[src/rtl/triad_stream_arbiter_if.sv]
// ---------------------------------------------------------------------------
// triad_stream_arbiter_if
//  Bundles the triad-side and transmitter-side signals of the triad stream
//  arbiter.
//  master modport: the arbiter.
//  slave modport:  the triads and the serial transmitter.
//  Signals:
//   data_avl           per-triad payload-ready level (triad -> arbiter)
//   sensor_iterations  packed payloads, triad k at [k*PAYLOAD_W +: PAYLOAD_W]
//   reset_parser       one-cycle release pulse per triad (arbiter -> triad)
//   tx_valid           payload offered to the transmitter
//   tx_payload         latched payload of the granted triad
//   tx_channel         index of the granted triad
//   tx_done            one-cycle pulse, transmitter finished the frame
// ---------------------------------------------------------------------------
interface triad_stream_arbiter_if #(
  parameter int N_TRIADS  = 4,
  parameter int PAYLOAD_W = 102
);
  localparam int CH_W = (N_TRIADS > 1) ? $clog2(N_TRIADS) : 1;

  logic [N_TRIADS-1:0]           data_avl;
  logic [N_TRIADS*PAYLOAD_W-1:0] sensor_iterations;
  logic [N_TRIADS-1:0]           reset_parser;
  logic                          tx_valid;
  logic [PAYLOAD_W-1:0]          tx_payload;
  logic [CH_W-1:0]               tx_channel;
  logic                          tx_done;

  modport master (
    input  data_avl, sensor_iterations, tx_done,
    output reset_parser, tx_valid, tx_payload, tx_channel
  );

  modport slave (
    output data_avl, sensor_iterations, tx_done,
    input  reset_parser, tx_valid, tx_payload, tx_channel
  );
endinterface

[src/rtl/triad_stream_arbiter.sv]
// ---------------------------------------------------------------------------
// triad_stream_arbiter
//  Owns the free-running system timestamp and arbitrates round-robin between
//  N_TRIADS triad managers that share one serial transmitter. The granted
//  triad's payload is latched and offered with its index; the handshake is
//  guarded by a watchdog, and once the frame ends the triad gets a one-cycle
//  reset_parser pulse.
//  Ports:
//   clk_96MHz      system clock
//   rst_n          asynchronous reset, active low
//   bus            triad/transmitter interface (master side)
//   sys_ts         free-running timestamp, wraps at all-ones
//   timeout_count  saturating count of frames ended by the watchdog
//   busy           high whenever the arbiter is not idle
// ---------------------------------------------------------------------------
module triad_stream_arbiter #(
  parameter int N_TRIADS       = 4,
  parameter int PAYLOAD_W      = 102,
  parameter int TS_W           = 24,
  parameter int TIMEOUT_CYCLES = 65536
) (
  input  logic                   clk_96MHz,
  input  logic                   rst_n,
  triad_stream_arbiter_if.master bus,
  output logic [TS_W-1:0]        sys_ts,
  output logic [7:0]             timeout_count,
  output logic                   busy
);
  localparam int CH_W = (N_TRIADS > 1) ? $clog2(N_TRIADS) : 1;
  // One spare bit so TIMEOUT_CYCLES-1 always fits, even for powers of two.
  localparam int WD_W = $clog2(TIMEOUT_CYCLES) + 1;
  localparam logic [WD_W-1:0] WD_LAST = WD_W'(TIMEOUT_CYCLES - 1);
  localparam logic [CH_W-1:0] CH_LAST = CH_W'(N_TRIADS - 1);

  typedef enum logic [1:0] {IDLE, SEND, RELEASE, HOLDOFF} state_t;

  state_t          state;
  logic [CH_W-1:0] rr_ptr;
  logic [WD_W-1:0] watchdog;

  logic [PAYLOAD_W-1:0] payload_arr [N_TRIADS];

  generate
    for (genvar gi = 0; gi < N_TRIADS; gi++) begin : g_unpack
      assign payload_arr[gi] = bus.sensor_iterations[gi*PAYLOAD_W +: PAYLOAD_W];
    end
  endgenerate

  // Round-robin pick: scan offsets from the highest down so the smallest
  // offset from rr_ptr overwrites any earlier candidate. The wrap is done by
  // subtraction so non-power-of-two channel counts wrap at N_TRIADS-1.
  logic            grant_any;
  logic [CH_W-1:0] grant_idx;
  logic [CH_W-1:0] scan_idx;
  int              scan_sum;

  always_comb begin
    grant_any = 1'b0;
    grant_idx = '0;
    scan_sum  = 0;
    scan_idx  = '0;
    for (int i = N_TRIADS - 1; i >= 0; i--) begin
      scan_sum = int'(rr_ptr) + i;
      if (scan_sum >= N_TRIADS) begin
        scan_sum = scan_sum - N_TRIADS;
      end
      scan_idx = CH_W'(scan_sum);
      if (bus.data_avl[scan_idx]) begin
        grant_any = 1'b1;
        grant_idx = scan_idx;
      end
    end
  end

  always_ff @(posedge clk_96MHz or negedge rst_n) begin
    if (!rst_n) begin
      sys_ts <= '0;
    end else begin
      sys_ts <= sys_ts + 1'b1;
    end
  end

  always_ff @(posedge clk_96MHz or negedge rst_n) begin
    if (!rst_n) begin
      state            <= IDLE;
      rr_ptr           <= '0;
      watchdog         <= '0;
      timeout_count    <= '0;
      busy             <= 1'b0;
      bus.tx_valid     <= 1'b0;
      bus.tx_payload   <= '0;
      bus.tx_channel   <= '0;
      bus.reset_parser <= '0;
    end else begin
      case (state)
        IDLE: begin
          if (grant_any) begin
            state          <= SEND;
            busy           <= 1'b1;
            bus.tx_valid   <= 1'b1;
            bus.tx_payload <= payload_arr[grant_idx];
            bus.tx_channel <= grant_idx;
            watchdog       <= '0;
          end
        end
        SEND: begin
          // tx_done on the final watchdog cycle still counts as a normal finish.
          if (bus.tx_done || (watchdog == WD_LAST)) begin
            if (!bus.tx_done && (timeout_count != 8'hFF)) begin
              timeout_count <= timeout_count + 8'd1;
            end
            state            <= RELEASE;
            bus.tx_valid     <= 1'b0;
            bus.reset_parser <= N_TRIADS'(1) << bus.tx_channel;
          end else begin
            watchdog <= watchdog + 1'b1;
          end
        end
        RELEASE: begin
          state            <= HOLDOFF;
          bus.reset_parser <= '0;
          rr_ptr           <= (bus.tx_channel == CH_LAST) ? '0 : bus.tx_channel + 1'b1;
        end
        HOLDOFF: begin
          // Gives the released triad a cycle to drop data_avl before rescanning.
          state <= IDLE;
          busy  <= 1'b0;
        end
        default: begin
          state <= IDLE;
          busy  <= 1'b0;
        end
      endcase
    end
  end
endmodule
[src/flat_wrapper.sv]
// flat-port wrapper written by rule: the top's interface ports become plain ports
module triad_stream_arbiter_flat 
#(
  parameter int N_TRIADS       = 4,
  parameter int PAYLOAD_W      = 102,
  parameter int TS_W           = 24,
  parameter int TIMEOUT_CYCLES = 65536
)
  (clk_96MHz, rst_n, sys_ts, timeout_count, busy, bus_data_avl, bus_sensor_iterations, bus_tx_done, bus_reset_parser, bus_tx_valid, bus_tx_payload, bus_tx_channel);
  triad_stream_arbiter_if #(.N_TRIADS(N_TRIADS), .PAYLOAD_W(PAYLOAD_W)) bus_i ();
  input  logic clk_96MHz;
  input  logic rst_n;
  output logic [TS_W-1:0] sys_ts;
  output logic [7:0] timeout_count;
  output logic busy;
  input wire logic [$bits(bus_i.data_avl)-1:0] bus_data_avl;
  input wire logic [$bits(bus_i.sensor_iterations)-1:0] bus_sensor_iterations;
  input wire logic [$bits(bus_i.tx_done)-1:0] bus_tx_done;
  output wire logic [$bits(bus_i.reset_parser)-1:0] bus_reset_parser;
  output wire logic [$bits(bus_i.tx_valid)-1:0] bus_tx_valid;
  output wire logic [$bits(bus_i.tx_payload)-1:0] bus_tx_payload;
  output wire logic [$bits(bus_i.tx_channel)-1:0] bus_tx_channel;
  assign bus_i.data_avl = bus_data_avl;
  assign bus_i.sensor_iterations = bus_sensor_iterations;
  assign bus_i.tx_done = bus_tx_done;
  assign bus_reset_parser = bus_i.reset_parser;
  assign bus_tx_valid = bus_i.tx_valid;
  assign bus_tx_payload = bus_i.tx_payload;
  assign bus_tx_channel = bus_i.tx_channel;
  triad_stream_arbiter #(.N_TRIADS(N_TRIADS), .PAYLOAD_W(PAYLOAD_W), .TS_W(TS_W), .TIMEOUT_CYCLES(TIMEOUT_CYCLES)) u_core (.clk_96MHz(clk_96MHz), .rst_n(rst_n), .bus(bus_i), .sys_ts(sys_ts), .timeout_count(timeout_count), .busy(busy));
endmodule
[config.mk]
export PLATFORM = asap7
export DESIGN_NAME = triad_stream_arbiter_flat
export DESIGN_NICKNAME = d
export VERILOG_FILES = /design/src/rtl/triad_stream_arbiter_if.sv /design/src/rtl/triad_stream_arbiter.sv /design/src/flat_wrapper.sv
export SDC_FILE = /design/constraint.sdc
export NUM_CORES = 1
export LEC_CHECK = 0
export ABC_AREA = 0
export BUFFER_PORTS_ARGS = -buffer_cell BUFx2_ASAP7_75t_R
export CORE_MARGIN = 2
export CORE_UTILIZATION = 50
export CORNER = WC
export DETAILED_ROUTE_END_ITERATION = 10
export PLACE_DENSITY = 0.8
export REMOVE_ABC_BUFFERS = 1
export SKIP_LAST_GASP = 1
export SLEW_MARGIN = 15
export SYNTH_ARGS = -nofsm -noshare
export SYNTH_HDL_FRONTEND = slang
export SYNTH_SLANG_ARGS = --single-unit
[constraint.sdc]
# times in ps, capacitances in fF
create_clock -name clk_96MHz -period 615 [get_ports clk_96MHz]
set_clock_uncertainty 15 [all_clocks]
set_input_delay 123 -clock clk_96MHz [delete_from_list [all_inputs] [get_ports clk_96MHz]]
set_output_delay 123 -clock clk_96MHz [all_outputs]
set_load 0.5 [all_outputs]
# ---- After elaboration in Yosys (flattened, before gate mapping)
# Index checks and enable logic that the tools add are counted.
dict set report classes {
  bitwise 1
  reduce_logical 14
  n_lt_le_gt_ge 9
  mux 36
  eq_ne 9
  n_addsub 11
  shift 1
}
# cell n
set op_table {}
lappend op_table {{102-bit binary-select mux with 2-bit select} 1}
lappend op_table {{102-bit 2-to-1 mux} 2}
lappend op_table {{17-bit 2-to-1 mux} 2}
lappend op_table {{17-bit one-hot mux with 2 select lines} 1}
lappend op_table {{24-bit by 1-bit adder with 24-bit output, second input constant} 1}
lappend op_table {{2-bit 2-to-1 mux} 11}
lappend op_table {{17-bit by 1-bit adder with 17-bit output, second input constant} 1}
lappend op_table {{17-bit by 16-bit == test with 1-bit output, second input constant} 1}
lappend op_table {{3-bit >= comparator, second input constant} 4}
lappend op_table {{2-bit by 3-bit < comparator with 1-bit output, second input constant} 4}
lappend op_table {{1-bit 2-to-1 mux} 10}
lappend op_table {{3-bit AND reduction} 3}
lappend op_table {{8-bit by 1-bit adder with 8-bit output, second input constant} 1}
lappend op_table {{1-bit binary-select mux with 2-bit select} 4}
lappend op_table {{8-bit != test, second input constant} 1}
lappend op_table {{2-bit one-hot mux with 4 select lines} 1}
lappend op_table {{4-bit one-hot mux with 2 select lines} 1}
lappend op_table {{2-bit AND reduction} 4}
lappend op_table {{2-bit by 1-bit subtractor with 2-bit output, second input constant} 4}
lappend op_table {{2-bit by 2-bit adder with 3-bit output, second input constant} 2}
lappend op_table {{2-bit == test, second input constant} 3}
lappend op_table {{2-bit nonzero test} 3}
lappend op_table {{4-bit 2-to-1 mux} 1}
lappend op_table {{2-bit by 1-bit != test with 1-bit output, second input constant} 2}
lappend op_table {{12 further kinds} 13}
dict set report totals {
  out_inout_bits 142
  word_cells 91
  register_bits 163
  inputBits 415
}

# ---- Longest topological paths before layout
# Gate-level depths: netlist of run 1.
dict set report logic_depth {
  ltp_word 13
  depth_mapped 8
  depth_no_buf 5
}

# ---- Worst setup path before layout of run 1
# OpenSTA, ideal clock, no wires.
dict set report synth_timing {
  kind {register -> register}
  start {register u_core.sys_ts[0]}
  end {register u_core.sys_ts[16]}
  arrival_time_ps 517.2
  slack_ps 48.6
  stages_incl_launch_ff 7
  synth_period_minus_slack_ps 566.4
  setup_time_ps 34.2
  required_ps 565.8
  n_path_buf 1
  path_cell_list {DFFASRHQNx1 > OR5x2 > OR5x2 > OR5x1 > BUFx6f > OR3x1 > XNOR2x2}
}
dict set report synth_between {
  elab_chain_cells 1
}
# item line
set synth_lines {}
lappend synth_lines {{from (decl)} triad_stream_arbiter.sv:25} ;# output logic [TS_W-1:0] sys_ts,
lappend synth_lines {{from (signal assigned)} triad_stream_arbiter.sv:79} ;# sys_ts <= sys_ts + 1'b1;
lappend synth_lines {{24-bit by 1-bit adder with 24-bit output} triad_stream_arbiter.sv:79}
# No other way between the ends.
# A chain may end at the register's enable or synchronous reset.

# ---- Final worst setup path of run 1
dict set report layout_timing {
  start {register u_core.sys_ts[3]}
  end {register u_core.sys_ts[15]}
}
# Same word-level chain as after synthesis.

==> reports/summary.txt, run 1 <==
STATUS
--------------------------------------------------------------------------------
Outcome                                                                completed

TIMING
--------------------------------------------------------------------------------
Tcrit/Tclk final                                                          0.9564
Setup TNS                                                                   0 ps
Count of final hold-check violations                                           0
Final Worst Setup Slack                                                 26.81 ps
Transition time at the pin with the least slew margin                   287.0 ps
Normalized max-slew margin                                                0.1031
Min Tclk post-route                                                     588.2 ps
Fmax                                                                   1.700 GHz
Pins Over Slew Limit                                                           0
RSZ-0062 raised after global routing                                          no
Total of endpoints with negative setup slack in the final report               0

WORST SETUP PATH
--------------------------------------------------------------------------------
Critical Path, Cell by Cell                                         OR5x2 > OR5x2 > OR5x1 > BUFx2 > OR2x4 > XNOR2x1
Largest stage delay, worst path                                           111 ps
Internal reg-to-reg setup slack                                            27 ps
Type of element launching the critical path                             register
Critical Path Most Common Cell                                      OR5x2_ASAP7_75t_R
Cell type group with the largest total delay on the critical path   simple AND/OR/NAND/NOR gates
End of the worst register-to-register path                          u_core.sys_ts[15]
Worst Path Buf+Inv                                                             1
Logic depth of the worst register-to-register path                             6
Critical-path cell with the highest stage delay                     OR5x1_ASAP7_75t_R
Crit path kind                                                      register to register
Kind of end point of the critical path                                  register
Maximum fanout count along the critical path                                   8
CP Data Arrival Time                                                      664 ps
Launch instance of the worst register-to-register path              u_core.sys_ts[3]
CP Data Required Time                                                     690 ps

POWER
--------------------------------------------------------------------------------
P per Cell Area                                                     6900 nW/um^2
Proportion of total power due to net switching                            0.3694
Switching Power                                                      0.0005351 W
Worst-case vdd ir drop                                                  3.455 mV
Static leakage                                                           2181 nW
Sequential Power Share                                                     0.261
Overall power                                                         0.001449 W
Internal power consumption                                           0.0009113 W
Share of power burned in combinational logic                               0.596
Clock network power share                                                  0.143

LAYOUT
--------------------------------------------------------------------------------
Net total in the final layout                                               2222
Fraction of final layout cells sized beyond drive strength 1              0.5509
Antenna cell count                                                             0
Area growth, synth to finish                                              32.25%
Layout Cell Area excl Fill                                           209.9 sq um

CLOCK NETWORK
--------------------------------------------------------------------------------
# Post-CTS Setup Buffers                                                       0
Worst-Skew Late Latency                                                   126 ps
Buffers from clock root to sink, at most                                       2
TritonCTS clock tree                                                       built
Clock H-tree levels                                                            4
CTS Root Buffer Type                                                BUFx4_ASAP7_75t_R
Total number of clock tree sinks                                             163
Clock-pin transition on the worst setup and hold timing paths              25 ps
Total CTS buffers                                                             17

PLACEMENT
--------------------------------------------------------------------------------
Count of buffers inserted at the top-level ports                             556
Dpl hpwl                                                                 4612 um
Cell area after placement                                            205.0 sq um
Setup WS pre-CTS                                                        32.89 ps
RD Place Congestion                                                       0.6252

DRT
--------------------------------------------------------------------------------
Routed M4 length                                                         1229 um
Total iterations of the first detailed-routing run                             4
Amount of wire on M3 after detailed routing                              2311 um
Total via count in the routed design                                      15.58k
Antenna viol nets, final                                                       0
Post-detailed-route wirelength per cell                                 2.997 um
DRC                                                                            0
Via density per instance                                                   7.994
DR iter-0 viols                                                              554
Final Routed Wirelength                                                  5842 um
Uppermost layer routed                                                        M6
Wire length the detailed router placed on M2                             1677 um

YOSYS
--------------------------------------------------------------------------------
Synth unique cells                                                            34
Synthesized area per cell                                           0.1372 sq um
Simple-gate share of the synthesized area                                0.06126
Area fraction in compound gates after synthesis                           0.4206
Synthesized instance count                                                  1157
Yosys warning total                                                            1
Fraction of synthesized cell area in xor and xnor cells                  0.02370
Seq/Total Area, Yosys                                                     0.3892
Number of flip-flops and latches in the synthesized netlist                  163
Mapped Area                                                          158.7 sq um
Largest family of logic cells by synthesized area                   compound AO/OA/AOI/OAI gates
Area share of fa/ha/maj cells after synthesis                                  0

JOB
--------------------------------------------------------------------------------
Max Cap Violations                                                             0

GRT
--------------------------------------------------------------------------------
Pin count of the biggest net entering global routing                          98
First-pass GRT wire length                                               8444 um
Combined global-route utilization of all metal layers                     0.1412
Global-route congestion overflow total                                         0
Number of global-route vias before repair                                 14.14k

FLOORPLAN
--------------------------------------------------------------------------------
Area of the core region                                              311.8 sq um
Die Footprint                                                        476.0 sq um
Overall die height                                                      21.82 um
Starting utilization of the core area                                     0.5091
Row count                                                                     65
Count of boundary I/O pins                                                   557
Die outline width                                                       21.82 um

WORST HOLD PATH
--------------------------------------------------------------------------------
Class of the tightest hold or removal check                         input port to asynchronous set/reset pin

## Yosys cell counts
library cell / n / area (sq um)
AO32x1_ASAP7_75t_R: 4 / 0.4666
AND2x2_ASAP7_75t_R: 13 / 1.137
OR5x1_ASAP7_75t_R: 2 / 0.2333
NAND3x1_ASAP7_75t_R: 2 / 0.3208
OAI21x1_ASAP7_75t_R: 10 / 1.166
NAND2x1_ASAP7_75t_R: 5 / 0.4374
OR5x2_ASAP7_75t_R: 2 / 0.2624
OR2x4_ASAP7_75t_R: 1 / 0.1166
TIEHIx1_ASAP7_75t_R: 1 / 0.04374
XNOR2x1_ASAP7_75t_R: 5 / 0.8748
NOR2x1_ASAP7_75t_R: 8 / 0.6998
AOI221x1_ASAP7_75t_R: 1 / 0.2041
OR4x1_ASAP7_75t_R: 16 / 1.633
OA222x2_ASAP7_75t_R: 23 / 4.024
AND4x1_ASAP7_75t_R: 8 / 0.8165
INVx1_ASAP7_75t_R: 164 / 7.173
AOI211x1_ASAP7_75t_R: 4 / 0.6998
BUFx2_ASAP7_75t_R: 128 / 9.331
DFFASRHQNx1_ASAP7_75t_R: 163 / 61.79
AND3x1_ASAP7_75t_R: 8 / 0.6998
OR4x2_ASAP7_75t_R: 1 / 0.1166
XNOR2x2_ASAP7_75t_R: 16 / 2.566
NOR3x1_ASAP7_75t_R: 1 / 0.1604
OR2x2_ASAP7_75t_R: 14 / 1.225
AO222x2_ASAP7_75t_R: 80 / 14.00
AND5x1_ASAP7_75t_R: 1 / 0.1166
OA21x2_ASAP7_75t_R: 11 / 1.123
BUFx6f_ASAP7_75t_R: 1 / 0.1458
OA211x2_ASAP7_75t_R: 210 / 24.49
AO22x1_ASAP7_75t_R: 5 / 0.6561
OR3x1_ASAP7_75t_R: 20 / 1.750
AOI21x1_ASAP7_75t_R: 3 / 0.3499
XOR2x2_ASAP7_75t_R: 2 / 0.3208
AO21x1_ASAP7_75t_R: 224 / 19.60
## final cells by class
| type | count | area, sq um |
|---|---|---|
| Multi-Input combinational cell | 700 | 80.26 |
| Timing Repair Buffer | 598 | 44.92 |
| Clock buffer | 20 | 3.922 |
| Tie cell | 163 | 7.130 |
| Inverter | 164 | 7.173 |
| Sequential cell | 163 | 61.79 |
| Clock inverter | 11 | 0.9477 |
| Fill cell | 1676 | 101.9 |
| Tap cell | 130 | 3.791 |
## sequential cells by signal (all words and copies together), names as in the netlist
| register | count |
|---|---|
| u_core.bus.tx_payload | 102 |
| u_core.sys_ts | 24 |
| u_core.watchdog | 17 |
| u_core.timeout_count | 8 |
| u_core.bus.reset_parser | 4 |
| u_core.bus.tx_channel | 2 |
| u_core.rr_ptr | 2 |
| u_core.state | 2 |
| u_core.bus.tx_valid | 1 |
| u_core.busy | 1 |
## worst max path at each step
stage	cells after the start	end	slack [ps]	from
after global routing	6	u_core.sys_ts[15]	18	u_core.sys_ts[4]
after detailed placement	6	u_core.sys_ts[15]	33	u_core.sys_ts[4]
after global placement	6	u_core.sys_ts[15]	40	u_core.sys_ts[4]
after floorplan	5	u_core.bus.tx_payload[12]	-1845	bus_data_avl[3]
final	6	u_core.sys_ts[15]	27	u_core.sys_ts[3]
after CTS	6	u_core.sys_ts[15]	30	u_core.sys_ts[4]
## power groups by stage
stage                     Clock (W)  Combinational, W  Sequential, W
final                      0.000208          0.000863       0.000378
after global routing       0.000216          0.000902       0.000382
after CTS                  0.000209          0.000862       0.000378
after detailed placement          0          0.000859       0.000383
after global placement            0          0.000853       0.000381
after floorplan                   0          0.000633       0.000380
## cell usage in the layout (no fill, tap or decap), drive strengths merged
cell       instances
BUF              618
AO21             224
OA211            210
INV              175
DFFASRHQN        163
TIEHI            163
AO222             80
OA222             23
XNOR2             21
OR3               20
OR4               17
OR2               15
AND2              13
OA21              11
OAI21             10
AND3               8
NOR2               8
AND4               8
NAND2              5
AO22               5
AO32               4
AOI211             4
OR5                4
AOI21              3
XOR2               2
NAND3              2
AOI221             1
AND5               1
NOR3               1
## cell families after synthesis
kind of cell / after synthesis
buffers and inverters: 293
xor gates and xnor gates: 23
DFF: 163
and+or+nand+nor: 102
other: 1
AOI/OAI and AO/OA: 575
## per-layer routing
layer	track usage	up-vias
M1	-	5526
M2	0.2725	8044
M3	0.2332	1685
M4	0.1127	320
M5	0.09101	6
M6	0	0
M7	0	-
## stage by stage
step | util | cells | hold WS (ps)
detailed placement | 0.6575 | 1917 | 75.71
CTS | 0.6731 | 1948 | 0.8177
global route | 0.6733 | 1949 | 22.46
finish | 0.6733 | 1949 | 26.19
floorplan | - | 1190 | 70.61
global placement | 0.6575 | 1917 | 75.10
## what timing repair did
action | CTS | global route
hold buffers | 0 | 1
endpoints found under the hold margin | 0 | 13
gates resized for setup | 0 | 0
(Power assumes the default switching activity.)
==> run 2: changes to the inputs <==
--- a/config.mk
+++ b/config.mk
@@ -9,2 +9,3 @@
 export BUFFER_PORTS_ARGS = -buffer_cell BUFx2_ASAP7_75t_R
+export CORE_ASPECT_RATIO = 0.9
 export CORE_MARGIN = 2
--- a/constraint.sdc
+++ b/constraint.sdc
@@ -5,2 +5,2 @@
 set_output_delay 123 -clock clk_96MHz [all_outputs]
-set_load 0.5 [all_outputs]
+set_load 10 [all_outputs]
==> run 2 against run 1 <==
Net effect: maximum frequency grew 0.51%; first-iteration DRC count did not move; combinational power rose by 37%; wire length shrank 0.53%; utilization rose by 0.49 points; sequential power is essentially flat; non-clock buffer count fell by 3; die area hardly changed.
==> reports/summary.txt, run 2 (synthesized netlist as in run 1, its figures left out) <==
WORST SETUP PATH
--------------------------------------------------------------------------------
Cell type group with the largest total delay on the critical path   simple AND/OR/NAND/NOR gates
Critical Path, Cell by Cell                                         OR5x2 > OR5x2 > OR5x1 > BUFx6f > OR4x1 > XNOR2x1
CP Data Arrival Time                                                      660 ps
Kind of end point of the critical path                                  register
CP Data Required Time                                                     689 ps
Critical-path cell with the highest stage delay                     OR5x1_ASAP7_75t_R
Launch instance of the worst register-to-register path              u_core.sys_ts[4]
Worst Path Buf+Inv                                                             1
Crit path kind                                                      register to register
Type of element launching the critical path                             register
Launching element of the worst setup path                           u_core.sys_ts[4]
Critical Path Most Common Cell                                      OR5x2_ASAP7_75t_R
Maximum fanout count along the critical path                                   6
Largest stage delay, worst path                                           109 ps

LAYOUT
--------------------------------------------------------------------------------
Top library cells by usage in the layout, fill and taps aside       BUFx2_ASAP7_75t_R (570), AO21x1_ASAP7_75t_R (224), OA211x2_ASAP7_75t_R (210)
Fill cell count                                                             1709
Largest registers                                                   u_core.bus.tx_payload (102), u_core.sys_ts (24), u_core.watchdog (17)
Most common cell after layout, fill and taps aside                  BUFx2_ASAP7_75t_R
Fraction of final layout cells sized beyond drive strength 1              0.5504
Register with the most flip-flops                                   u_core.bus.tx_payload
Number of flip-flops in the largest register                                 102
Area growth, synth to finish                                              33.62%
Antenna cell count                                                             0
Net total in the final layout                                               2219

DRT
--------------------------------------------------------------------------------
DR iter-0 viols                                                              554
Total iterations of the first detailed-routing run                             4
Amount of wire on M3 after detailed routing                              2339 um
Wire length the detailed router placed on M2                             1666 um
Antenna viol nets, final                                                       0
Post-detailed-route wirelength per cell                                 2.994 um
Via density per instance                                                   8.125
Routed M4 length                                                         1255 um
Total via count in the routed design                                      15.77k
Final Routed Wirelength                                                  5811 um
DRC                                                                            0

FLOORPLAN
--------------------------------------------------------------------------------
Starting utilization of the core area                                     0.5076
Die outline width                                                       22.78 um
Area of the core region                                              312.8 sq um
Row count                                                                     62
Count of boundary I/O pins                                                   557
Die Footprint                                                        476.2 sq um
Overall die height                                                      20.90 um

CLOCK NETWORK
--------------------------------------------------------------------------------
TritonCTS clock tree                                                       built
Buffers from clock root to sink, at most                                       2
# Post-CTS Setup Buffers                                                       0
Quantity of hold-fixing buffers added after cts                                1
CTS Root Buffer Type                                                BUFx4_ASAP7_75t_R
Worst-Skew Late Latency                                                   128 ps
Clock H-tree levels                                                            4
Total number of clock tree sinks                                             163
Clock-pin transition on the worst setup and hold timing paths              32 ps
Total CTS buffers                                                             17
Count of cells resized by post-cts repair                                      0

TIMING
--------------------------------------------------------------------------------
RSZ-0062 raised after global routing                                          no
Final Worst Setup Slack                                                 29.80 ps
Pins Over Slew Limit                                                           0
Min Tclk post-route                                                     585.2 ps
Total of endpoints with negative setup slack in the final report               0
Tcrit/Tclk final                                                          0.9515
Count of final hold-check violations                                           0
Fmax                                                                   1.709 GHz
Normalized max-slew margin                                                0.1796
Transition time at the pin with the least slew margin                   262.5 ps

JOB
--------------------------------------------------------------------------------
Max Cap Violations                                                             0

POWER
--------------------------------------------------------------------------------
Worst-case vdd ir drop                                                  3.222 mV
Overall power                                                         0.001781 W
Proportion of total power due to net switching                            0.4847
Clock network power share                                                  0.126
Static leakage                                                           2201 nW
Share of power burned in combinational logic                               0.663
Switching Power                                                      0.0008634 W
P per Cell Area                                                     8398 nW/um^2
Internal power consumption                                           0.0009158 W
Sequential Power Share                                                     0.211

GRT
--------------------------------------------------------------------------------
Pin count of the biggest net entering global routing                         118
Global-route congestion overflow total                                         0
Number of global-route vias before repair                                 14.21k
First-pass GRT wire length                                               8340 um
Combined global-route utilization of all metal layers                     0.1402

PLACEMENT
--------------------------------------------------------------------------------
Count of buffers inserted at the top-level ports                             556
RD Place Congestion                                                       0.6102
Dpl hpwl                                                                 4541 um
Setup WS pre-CTS                                                        39.55 ps

STATUS
--------------------------------------------------------------------------------
Outcome                                                                completed

WORST HOLD PATH
--------------------------------------------------------------------------------
Class of the tightest hold or removal check                         input port to asynchronous set/reset pin

## run 2: cell types whose count changed in the layout (fill, tap and decap cells not counted), sizes merged
cell,previous run,this run
CKINVDC,0,9
BUF,618,612
INV,175,170
## run 2: final timing paths
| path | to | slack (ps) | cells past startpoint |
|---|---|---|---|
| hold reg to reg | u_core.timeout_count[7] | 76 | 1 |
| hold / removal | u_core.timeout_count[1] | 3 | 2 |
| max in group asynchronous | u_core.bus.tx_payload[89] | 344 | 3 |
| setup / recovery | u_core.sys_ts[17] | 30 | 6 |
| setup reg to reg | u_core.sys_ts[17] | 30 | 6 |
| min in group clk_96MHz | u_core.bus.tx_payload[86] | 44 | 3 |
## run 2: metrics by stage
step	hold WS (ps)	util	instance area (sq um)	TNS (ps)	std cells
2_1_floorplan	70.61	-	156.4	-191950	1190
3_3_place_gp	74.81	0.6542	204.6	0	1907
3_5_place_dp	74.95	0.6542	204.6	0	1907
4_1_cts	22.88	0.6768	211.7	0	1940
5_1_grt	17.16	0.6782	212.1	0	1941
6_report	2.892	0.6782	212.1	0	1941
## run 2: layout make-up
type                       count  area, sq um  area share
clock buffer                  17        3.368     0.01588
clock inverter                15        3.645     0.01718
inverter                     164        7.173     0.03382
multi-input combinational    700        80.26      0.3784
sequential                   163        61.79      0.2913
tap                          124        3.616     0.01705
tie                          163        7.130     0.03361
timing repair buffer         595        45.14      0.2128
## run 2: power by group through the flow
| stage | combinational (W) | clock, W | sequential, W |
|---|---|---|---|
| 6_report | 0.00118 | 0.000224 | 0.000377 |
| 2_1_floorplan | 0.000941 | 0 | 0.000380 |
| 3_3_place_gp | 0.00116 | 0 | 0.000380 |
| 3_5_place_dp | 0.00117 | 0 | 0.000382 |
| 4_1_cts | 0.00117 | 0.000225 | 0.000377 |
| 5_1_grt | 0.00122 | 0.000232 | 0.000381 |
## run 2: routing by layer
layer  up-vias  global-route usage  part of all wire
M1        5519                   -                 -
M2        8269              0.2755              0.29
M3        1652              0.2359              0.40
M4         326              0.1129              0.22
M5           4             0.07947             0.094
M6           0                   0                 0
M7           -                   0                 0
==> run 3: changes to the inputs <==
- CORE_UTILIZATION: 50 -> 40
- PLACE_DENSITY: 0.8 -> 0.67
==> run 3 against run 2 <==
Net effect: cell count increased by 0.88%; sequential share of layout area increased by 0.25 points; critical path type unchanged; largest power group unchanged; power decreased by 0.51%; combinational power about the same.
==> reports/summary.txt, run 3 (synthesized netlist as in run 1, its figures left out) <==
STATUS
-------------------------------------------------------------------------------
Outcome                                                               completed

POWER
-------------------------------------------------------------------------------
P per Cell Area                                                    8428 nW/um^2
Overall power                                                        0.001772 W
Static leakage                                                          2184 nW
Worst-case vdd ir drop                                                 4.105 mV

DRT
-------------------------------------------------------------------------------
Routed M4 length                                                        1247 um
DRC                                                                           0
Antenna viol nets, final                                                      0
Post-detailed-route wirelength per cell                                3.046 um
Amount of wire on M3 after detailed routing                             2268 um
Total iterations of the first detailed-routing run                            4
Via density per instance                                                  7.966
DR iter-0 viols                                                             473
Wire length the detailed router placed on M2                            1911 um
Total via count in the routed design                                     15.60k
Final Routed Wirelength                                                 5965 um

LAYOUT
-------------------------------------------------------------------------------
Fraction of final layout cells sized beyond drive strength 1             0.5511
Layout Cell Area excl Fill                                          210.3 sq um
Area used by multi-input combinational logic                        80.26 sq um
Most common cell after layout, fill and taps aside                 BUFx2_ASAP7_75t_R
Storage cell area                                                   61.79 sq um
Net total in the final layout                                              2222
Number of flip-flops in the largest register                                102
Largest registers                                                  u_core.bus.tx_payload (102), u_core.sys_ts (24), u_core.watchdog (17)
Antenna cell count                                                            0
Fill cell count                                                            2069
Top library cells by usage in the layout, fill and taps aside      BUFx2_ASAP7_75t_R (575), AO21x1_ASAP7_75t_R (224), OA211x2_ASAP7_75t_R (210)
Area growth, synth to finish                                             32.47%
Register with the most flip-flops                                  u_core.bus.tx_payload

CLOCK NETWORK
-------------------------------------------------------------------------------
Buffers from clock root to sink, at most                                      2
Worst-Skew Late Latency                                                  129 ps
CTS Root Buffer Type                                               BUFx4_ASAP7_75t_R
Total number of clock tree sinks                                            163
Total CTS buffers                                                            17
Clock-pin transition on the worst setup and hold timing paths             25 ps
# Post-CTS Setup Buffers                                                      0
Clock H-tree levels                                                           4
TritonCTS clock tree                                                      built

WORST SETUP PATH
-------------------------------------------------------------------------------
Type of element launching the critical path                            register
Crit path kind                                                     register to register
CP Data Arrival Time                                                     664 ps
Kind of end point of the critical path                                 register
CP Data Required Time                                                    695 ps
Maximum fanout count along the critical path                                  8

PLACEMENT
-------------------------------------------------------------------------------
Dpl hpwl                                                                4637 um
Cell area after placement                                           205.0 sq um
Count of buffers inserted at the top-level ports                            556
Setup WS pre-CTS                                                       36.46 ps
RD Place Congestion                                                      0.6075

FLOORPLAN
-------------------------------------------------------------------------------
Overall die height                                                     22.90 um
Area of the core region                                             389.3 sq um
Die Footprint                                                       572.5 sq um
Row count                                                                    69
Die outline width                                                      25.00 um
Count of boundary I/O pins                                                  557
Starting utilization of the core area                                    0.4077

TIMING
-------------------------------------------------------------------------------
Transition time at the pin with the least slew margin                  214.4 ps
Fmax                                                                  1.714 GHz
Tcrit/Tclk final                                                         0.9488
Count of final hold-check violations                                          0
Total of endpoints with negative setup slack in the final report              0
Min Tclk post-route                                                    583.5 ps
Pins Over Slew Limit                                                          0
Final Worst Setup Slack                                                31.50 ps
RSZ-0062 raised after global routing                                         no
Normalized max-slew margin                                               0.3301

GRT
-------------------------------------------------------------------------------
Global-route congestion overflow total                                        0
Combined global-route utilization of all metal layers                    0.1189
Number of global-route vias before repair                                13.79k
First-pass GRT wire length                                              8493 um
Pin count of the biggest net entering global routing                         81

JOB
-------------------------------------------------------------------------------
Max Cap Violations                                                            0

WORST HOLD PATH
-------------------------------------------------------------------------------
Class of the tightest hold or removal check                        input port to asynchronous set/reset pin

-- run 3: cell type report --
type	count	area share
tie cells	163	0.03390
inverters	164	0.03411
clock inverters	6	0.002288
multi-input cells	700	0.3817
flip-flops and latches	163	0.2938
clock buffers	26	0.02246
well taps	138	0.01914
repair buffers	598	0.2126
-- run 3: repair_timing --
action                                  CTS  global route
hold endpoints to repair                 50             0
hold buffers                              1             0
endpoints found under the setup margin    0             0
resized for setup                         0             0
-- run 3: worst paths after layout --
kind / startpoint / end / slack [ps] / cells after the start
min in group clk_96MHz: bus_sensor_iterations[42] / u_core.bus.tx_payload[42] / 45 / 3
worst max-delay path: u_core.sys_ts[4] / u_core.sys_ts[20] / 31 / 6
worst min-delay path: rst_n / u_core.bus.tx_payload[12] / 8 / 2
worst max register to register: u_core.sys_ts[4] / u_core.sys_ts[20] / 31 / 6
max in group asynchronous: rst_n / u_core.bus.tx_payload[55] / 365 / 3
worst min register to register: u_core.timeout_count[7] / u_core.timeout_count[7] / 74 / 1
-- run 3: report_power, final --
group	total (W)	switching (W)	internal [W]	leakage [nW]
clock network	0.000220	0.0000945	0.000126	102
logic	0.00117	0.000712	0.000459	1710
registers	0.000380	0.0000339	0.000345	368
total	0.00177	0.000840	0.000930	2180
-- run 3: metrics by stage --
stage               std cells    util  hold WS, ps  setup TNS, ps
finish                   1958  0.5401        8.405              0
global route             1958  0.5401        11.15              0
CTS                      1958  0.5401        19.72              0
detailed placement       1925  0.5266        75.49              0
global placement         1925  0.5266        74.94              0
floorplan                1190       -        70.61        -191950
-- run 3: layer usage --
layer / part of all wire / track usage
M2: 0.32 / 0.2442
M3: 0.38 / 0.1858
M4: 0.21 / 0.1043
M5: 0.090 / 0.06588
M6: 0 / 0
M7: 0 / 0
-- run 3: critical path, stage by stage, from the launching register on --
cell and delay [ps]:
DFFASRHQNx1_ASAP7_75t_R 94, OR5x2_ASAP7_75t_R 95, OR5x2_ASAP7_75t_R 91, OR5x1_ASAP7_75t_R 112, BUFx2_ASAP7_75t_R 57, OR4x1_ASAP7_75t_R 64, XNOR2x1_ASAP7_75t_R 20
